--- config.mk ---
export PLATFORM = asap7
export DESIGN_NAME = bf_sequencer
export DESIGN_NICKNAME = d
export VERILOG_FILES = /design/src/rtl/bf_sequencer.sv
export SDC_FILE = /design/constraint.sdc
export NUM_CORES = 1
export LEC_CHECK = 0
export ABC_AREA = 1
export ABC_CLOCK_PERIOD_IN_PS = 740
export BUFFER_PORTS_ARGS = -buffer_cell BUFx4_ASAP7_75t_R
export CAP_MARGIN = 20
export CORE_MARGIN = 1
export CORE_UTILIZATION = 46
export CORNER = TC
export CTS_CLUSTER_DIAMETER = 30
export DETAILED_ROUTE_END_ITERATION = 6
export GPL_TIMING_DRIVEN = 0
export PLACE_DENSITY = 0.87
export SLEW_MARGIN = 20
export SYNTH_ARGS = -nofsm -noshare
export SYNTH_HDL_FRONTEND = slang
export SYNTH_SLANG_ARGS = --single-unit
--- constraint.sdc ---
# times in ps, capacitances in fF
create_clock -name clk -period 740 [get_ports clk]
set_clock_uncertainty 20 [all_clocks]
set_input_delay 37 -clock clk [delete_from_list [all_inputs] [get_ports clk]]
set_output_delay 37 -clock clk [all_outputs]
set_load 1 [all_outputs]
--- src/rtl/bf_sequencer.sv ---
// Arbitrage-engine phase scheduler: init, NODES-1 relax passes, then cycle detect, sharing vertmat/adjmat ports.
// States: IDLE accept updates | *_RST launch pulse | *_WAIT await done/watchdog | FINISH run_done pulse.
module bf_sequencer #(
  parameter int NODES    = 16,
  parameter int ADDR_W   = 4,
  parameter int WEIGHT_W = 32,
  parameter int VERT_W   = 36,
  parameter int TIMEOUT  = 65535,
  parameter int AUTO_RUN = 1
) (
  input  logic                clk,
  input  logic                reset,
  input  logic                start,
  input  logic                upd_valid,
  input  logic [ADDR_W-1:0]   upd_row,
  input  logic [ADDR_W-1:0]   upd_col,
  input  logic [WEIGHT_W-1:0] upd_weight,
  output logic                upd_ready,
  output logic                init_reset,
  input  logic                init_done,
  input  logic [ADDR_W-1:0]   init_vertmat_addr,
  input  logic                init_vertmat_we,
  input  logic [VERT_W-1:0]   init_vertmat_wdata,
  output logic                relax_reset,
  input  logic                relax_done,
  input  logic [ADDR_W-1:0]   relax_vertmat_addr,
  input  logic                relax_vertmat_we,
  input  logic [VERT_W-1:0]   relax_vertmat_wdata,
  input  logic [ADDR_W-1:0]   relax_adjmat_row_addr,
  input  logic [ADDR_W-1:0]   relax_adjmat_col_addr,
  output logic                cycle_reset,
  input  logic                cycle_done,
  input  logic [ADDR_W-1:0]   cycle_vertmat_addr,
  input  logic [ADDR_W-1:0]   cycle_adjmat_row_addr,
  input  logic [ADDR_W-1:0]   cycle_adjmat_col_addr,
  output logic [ADDR_W-1:0]   vertmat_addr,
  output logic                vertmat_we,
  output logic [VERT_W-1:0]   vertmat_wdata,
  output logic [ADDR_W-1:0]   adjmat_row_addr,
  output logic [ADDR_W-1:0]   adjmat_col_addr,
  output logic                adjmat_we,
  output logic [WEIGHT_W-1:0] adjmat_wdata,
  output logic                busy,
  output logic                run_done,
  output logic [ADDR_W-1:0]   pass_count,
  output logic                timeout_err
);

  localparam int                WD_W      = $clog2(TIMEOUT + 1);
  localparam logic [WD_W-1:0]   WD_LAST   = WD_W'(TIMEOUT - 1);
  localparam logic [ADDR_W-1:0] LAST_PASS = ADDR_W'(NODES - 1);

  typedef enum logic [2:0] {
    S_IDLE,
    S_INIT_RST,
    S_INIT_WAIT,
    S_RELAX_RST,
    S_RELAX_WAIT,
    S_CYCLE_RST,
    S_CYCLE_WAIT,
    S_FINISH
  } state_t;

  state_t            state_q, state_d;
  logic              start_pend_q, start_pend_d;
  logic              dirty_q, dirty_d;
  logic [WD_W-1:0]   wd_q, wd_d;
  logic [ADDR_W-1:0] pass_q, pass_d;
  logic              terr_q, terr_d;

  always_ff @(posedge clk or posedge reset) begin
    if (reset) begin
      state_q      <= S_IDLE;
      start_pend_q <= 1'b0;
      dirty_q      <= 1'b0;
      wd_q         <= '0;
      pass_q       <= '0;
      terr_q       <= 1'b0;
    end else begin
      state_q      <= state_d;
      start_pend_q <= start_pend_d;
      dirty_q      <= dirty_d;
      wd_q         <= wd_d;
      pass_q       <= pass_d;
      terr_q       <= terr_d;
    end
  end

  always_comb begin
    state_d         = state_q;
    start_pend_d    = start_pend_q;
    dirty_d         = dirty_q;
    wd_d            = wd_q;
    pass_d          = pass_q;
    terr_d          = terr_q;
    upd_ready       = 1'b0;
    init_reset      = 1'b0;
    relax_reset     = 1'b0;
    cycle_reset     = 1'b0;
    vertmat_addr    = '0;
    vertmat_we      = 1'b0;
    vertmat_wdata   = '0;
    adjmat_row_addr = '0;
    adjmat_col_addr = '0;
    adjmat_we       = 1'b0;
    adjmat_wdata    = '0;

    case (state_q)
      S_IDLE: begin
        upd_ready       = 1'b1;
        adjmat_we       = upd_valid;
        adjmat_row_addr = upd_row;
        adjmat_col_addr = upd_col;
        adjmat_wdata    = upd_weight;
        if (upd_valid) dirty_d = 1'b1;
        if (start) start_pend_d = 1'b1;
        // a pending update always wins so the run sees the freshest prices
        if ((start || start_pend_q || ((AUTO_RUN != 0) && dirty_q)) && !upd_valid) begin
          state_d      = S_INIT_RST;
          start_pend_d = 1'b0;
          dirty_d      = 1'b0;
          terr_d       = 1'b0;
          pass_d       = ADDR_W'(1);
        end
      end
      S_INIT_RST, S_INIT_WAIT: begin
        vertmat_addr  = init_vertmat_addr;
        vertmat_we    = init_vertmat_we;
        vertmat_wdata = init_vertmat_wdata;
        if (state_q == S_INIT_RST) begin
          init_reset = 1'b1;
          wd_d       = '0;
          state_d    = S_INIT_WAIT;
        end else begin
          wd_d = wd_q + 1'b1;
          if (init_done) state_d = S_RELAX_RST;
          else if (wd_q == WD_LAST) begin
            terr_d  = 1'b1;
            state_d = S_FINISH;
          end
        end
      end
      S_RELAX_RST, S_RELAX_WAIT: begin
        vertmat_addr    = relax_vertmat_addr;
        vertmat_we      = relax_vertmat_we;
        vertmat_wdata   = relax_vertmat_wdata;
        adjmat_row_addr = relax_adjmat_row_addr;
        adjmat_col_addr = relax_adjmat_col_addr;
        if (state_q == S_RELAX_RST) begin
          relax_reset = 1'b1;
          wd_d        = '0;
          state_d     = S_RELAX_WAIT;
        end else begin
          wd_d = wd_q + 1'b1;
          if (relax_done) begin
            if (pass_q == LAST_PASS) state_d = S_CYCLE_RST;
            else begin
              pass_d  = pass_q + 1'b1;
              state_d = S_RELAX_RST;
            end
          end else if (wd_q == WD_LAST) begin
            terr_d  = 1'b1;
            state_d = S_FINISH;
          end
        end
      end
      S_CYCLE_RST, S_CYCLE_WAIT: begin
        vertmat_addr    = cycle_vertmat_addr;
        adjmat_row_addr = cycle_adjmat_row_addr;
        adjmat_col_addr = cycle_adjmat_col_addr;
        if (state_q == S_CYCLE_RST) begin
          cycle_reset = 1'b1;
          wd_d        = '0;
          state_d     = S_CYCLE_WAIT;
        end else begin
          wd_d = wd_q + 1'b1;
          if (cycle_done) state_d = S_FINISH;
          else if (wd_q == WD_LAST) begin
            terr_d  = 1'b1;
            state_d = S_FINISH;
          end
        end
      end
      S_FINISH: state_d = S_IDLE;
      default:  state_d = S_IDLE;
    endcase
  end

  assign busy        = (state_q != S_IDLE);
  assign run_done    = (state_q == S_FINISH);
  assign pass_count  = pass_q;
  assign timeout_err = terr_q;

endmodule
Word-level counts from Yosys, hierarchy flattened
Index checks and enable logic that the tools add are counted. Widths: inputs -> output; s select.

Bits in registers: 26. Latch bits: 0. RAM bits: 0. Memory bits (read-only): 0. Memories kept: 0.

Add/sub/neg operators: 2. Multipliers: 0. Div/mod/pow operators: 0. $lt $le $gt $ge: 0. Eq/ne operators: 18. Shift-type cells: 0. Multiplexer cells: 46. Bitwise gates (word level): 0. Reductions and logical operators: 18.

Operators by type and width (count): $pmux 36 s2 (1); $mux 16 (3); $pmux 16 s3 (1); $pmux 4 s3 (3); $mux 32 (1); $mux 3 (9); $mux 1 (20); $ne 2x2->1 const B (9); $add 16x1->16 const B (1); $eq 16x16->1 const B (1); $mux 4 (4); $pmux 3 s5 (1); $eq 3x3->1 const B (4); $pmux 4 s2 (1); $reduce_and 8->1 (1); $eq 3x2->1 const B (2); $reduce_bool 2->1 (3); $reduce_bool 3->1 (2); $reduce_or 2->1 (3); $reduce_and 5->1 (1); $add 4x1->4 const B (1); $eq 4x4->1 const B (1); $pmux 1 s4 (1); $reduce_and 2->1 (2); other kinds (7) (8).

Longest topological paths before layout
Depth after elaboration: 5. Gate-level depth with buffers: 9. Gate-level depth less buffers: 8.

Worst setup path after synthesis
OpenSTA, ideal clock, no wires.

Path kind: register -> output. Start: reg state_q[1]. End: out vertmat_wdata[15]. Arrival time: 224.9 ps. Data required time: 683.0 ps. Setup slack: 458.1 ps. Cell stages (with the launch flop): 8. Cells stage by stage: DFFASRHQNx1 > INVx1 > AND3x1 > NOR2x2 > INVx2 > BUFx6f > BUFx6f > AO22x2.

Longest elaborated chain between the ends: 3. Elaborated cells on any way between the ends: 7. Classes of those cells: 4 x eq/ne; 1 x mux; 2 x reduce/logical.

Ends and longest elaborated chain: start: declaration (RTL line 64) `state_t state_q, state_d;`; start signal: assignment (RTL line 80) `state_q <= state_d;`; $eq 3x2->1, or another cell as far along (RTL line 108) `case (state_q)`; $reduce_or 2->1 (RTL line 108); $pmux 36 s2 (*) (RTL line 108); end: declaration (RTL line 38) `output logic [VERT_W-1:0] vertmat_wdata,`.

Mark *: on every way between the ends. The rest lies on a longest branch, timed or not.

Worst setup path in the final report
Start: reg state_q[1]. End: out vertmat_wdata[20].

The elaborated chain is that of the path after synthesis.

==> impl_metrics.csv <==
group,metric,value,unit
run_status,status,"finished, final reports clean",
finish,n_antenna_cell,0,
pwr,power_density,7260,nW/um2
worst_setup_path,critPathCaptureType,"primary output",
floorplanning,num_io_pins,242,
timing,rsz0062_at_grt,"no",
yosys,yosysWarnings,1,
clocking,cts_tree,"built",
drt,drtPass1Iterations,4,
floorplanning,start_util,0.477,
worst_setup_path,critPathLaunch,"state_q[1]$_DFFE_PP0P_",
placed_design,gp_congestion,0.577,
yosys,syn_area,41.1,um2
drt,drt_wl_total,1550,um
yosys,syn_area_per_cell,0.122,um2
timing,max_slew_margin,0.317,
timing,holdWs,3.92,ps
grt,grt_usage,0.138,
timing,setup_viol,0,
worst_setup_path,cp_num_cells,7,
worst_setup_path,cp.required,683,ps
worst_setup_path,reg2reg_slack,448,ps
clocking,cts_root_buffer,"BUFx2",
timing,final.period_utilization,0.533,
grt,grt_pass1_vias,4094,
min_path,worst_hold_startpoint,"upd_valid",
floorplanning,die-area,131,um2
worst_setup_path,start_kind,"flop",
timing,worst_slew_pin_slew,219,ps
grt,grt_max_degree,27,
finish,layout_common_cells,"BUFx4 (241), AND3x1 (49), NOR2x1 (32), AO22x2 (30), INVx1 (29)",
finish,multi_input_area,27.0,um2
floorplanning,die_w,11.5,um
drt,drtIter0Drc,69,
clocking,clkSlewWorstSetupHoldPaths,46,ps
worst_setup_path,path_class,"reg2out",
worst_setup_path,r2r-start,"state_q[1]$_DFFE_PP0P_",
yosys,synth-seq-area-share,0.240,
worst_setup_path,cp_max_fo,10,
finish,nFillCells,478,
min_path,worstHoldPathType,"in2reg",
clocking,clock-sinks,26,
worst_setup_path,critPathArrivalTime,337,ps
timing,final-max-slew-violation-count,0,
grt,grt_pass1_wl,2310,um
clocking,cts_buffers,3,
floorplanning,row_count,34,
drt,drt-m2-wl,466,um
clocking,post-cts-setup-buffers,0,
drt,vias_per_cell,6.58,
timing,min_period,394,ps
worst_setup_path,path_buf_inv,4,
timing,finalHoldViolCount,0,
finish,fin_nets,758,
yosys,ys_types,33,
drt,wl_per_cell,2.29,um
worst_setup_path,endpoint,"vertmat_wdata[20]",
yosys,syn_inst,336,
grt,grt_overflow,0,
worst_setup_path,crit_chain,"BUFx3 -> AND3x2 -> NOR2x2 -> INVx3 -> BUFx2 -> AO22x2 -> BUFx4",
floorplanning,fp.coreArea,86.3,um2
clocking,worstSkewPairLatency,53,ps
pwr,p_leak,64.5,nW
worst_setup_path,crit_family,"buffers and inverters",
worst_setup_path,cp_slowest_cell,"DFFASRHQNx1",
pwr,peakVddDrop,0.00259,V
clocking,ctsLongestPathBuffers,2,
finish,final_common_cell,"BUFx4",
drt,routed-wl-m4,240,um
timing,max_freq,2540,MHz
clocking,htreeDepth,1,
worst_setup_path,r2r-end,"wd_q[2]$_DFFE_PP0P_",
drt,drcViolationCount,0,
placed_design,portBuffers,241,
yosys,ys_ff_latch,26,
run,cap_violations,0,
placed_design,hpwl,1380,um
drt,ant_nets,0,
drt,via_count,4446,
placed_design,dp_cells,670,
drt,m3_length,714,um
floorplanning,die_h,11.5,um
finish,stdcell_count,676,
finish,drive_gt1_frac,0.564,
finish,syn2layout_area_growth,68.4,%
finish,regArea,9.86,um2
timing,totalNegativeSetupSlack,0,ps
worst_setup_path,crit_path_max_incr_delay,83,ps
worst_setup_path,worst_r2r_path_depth,5,
==> report_power, final <==
group	internal (mW)	switching, mW	leakage [nW]	total, mW
registers	0.0411	0.00801	3.93	0.0491
clock network	0.00481	0.0128	0.281	0.0176
logic	0.244	0.192	60.3	0.436
==> tightest hold or removal path, stage by stage <==
cell and delay, ps:
BUFx4 22, AND3x1 18, AO21x1 19
==> metrics by stage <==
stage	utilization	setup WS, ps	instance area, um2	power [mW]
3_5_place_dp	0.797	415	68.8	0.486
6_report	0.803	346	69.2	0.503
2_1_floorplan	-	458	42.2	0.310
5_1_grt	0.803	335	69.2	0.521
4_1_cts	0.803	347	69.2	0.504
3_3_place_gp	0.797	416	68.8	0.482
==> cells by family (layout without fill, tap and decap cells) <==
family	after synthesis	in the layout	share of synthesized area
other	1	26	0.00106
XOR/XNOR	2	2	0.00780
flip-flops	26	26	0.240
AO/OA/AOI/OAI	111	111	0.333
buffers and inverters	61	308	0.102
AND/OR/NAND/NOR	135	135	0.316
==> Yosys cell counts <==
cell type    count  share of area
AND2x2           6          0.013
AND2x4           1         0.0035
AND3x1          49           0.10
AND3x2           2         0.0050
AND3x4           1         0.0050
AND4x1           1         0.0025
AO21x1          14          0.030
AO21x2           1         0.0025
AO221x1         12          0.043
AO22x1           7          0.022
AO22x2          30           0.11
AOI21x1         12          0.034
BUFx2           13          0.023
BUFx3            3         0.0064
BUFx6f           8          0.028
DFFASRHQNx1     26           0.24
INVx1           29          0.031
INVx2            4         0.0057
INVx3            3         0.0053
INVx4            1         0.0021
NAND2x1         24          0.051
NAND2x2          3          0.011
NAND3x1          3          0.012
NOR2x1          32          0.068
NOR2x2           4          0.014
NOR3x1           2         0.0078
NOR3x2           1         0.0071
OA21x2          10          0.025
OAI21x1         25          0.071
OR2x2            3         0.0064
OR3x1            3         0.0064
TIEHIx1          1         0.0011
XOR2x2           2         0.0078
==> layer usage <==
layer,up-vias,part of all wire,global-route usage
M7,-,0,0
M6,0,0,0
M5,0,0.082,0.0572
M4,154,0.15,0.0784
M3,363,0.46,0.282
M2,2232,0.30,0.260
M1,1697,-,-
==> timing repair <==
item	4_1_cts	5_1_grt
resized for setup	0	0
hold buffers	2	0
endpoints found under the hold margin	2	0
==> flip-flops by register name, indices dropped and copies added (netlist names) <==
signal	flops
timeout_err	1
wd_q	16
dirty_q	1
state_q	3
start_pend_q	1
pass_count	4
==> final cells by class <==
cell class	count	share of cell area
Multi-Input combinational cell	248	0.390
Timing Repair Buffer	243	0.357
Sequential cell	26	0.142
Buffer	24	0.0343
Tap cell	68	0.0286
Inverter	37	0.0261
Tie cell	26	0.0164
Clock buffer	3	0.00316
Clock inverter	1	0.00105
==> worst min path at each step <==
stage / to / cells after the start
after floorplan: state_q[1]$_DFFE_PP0P_ / 2
after global placement: wd_q[3]$_DFFE_PP0P_ / 1
after detailed placement: start_pend_q$_DFFE_PP0P_ / 2
after CTS: dirty_q$_DFFE_PP0P_ / 3
after global routing: dirty_q$_DFFE_PP0P_ / 3
final: dirty_q$_DFFE_PP0P_ / 3
Note: power is estimated with default switching activity, not from simulation.
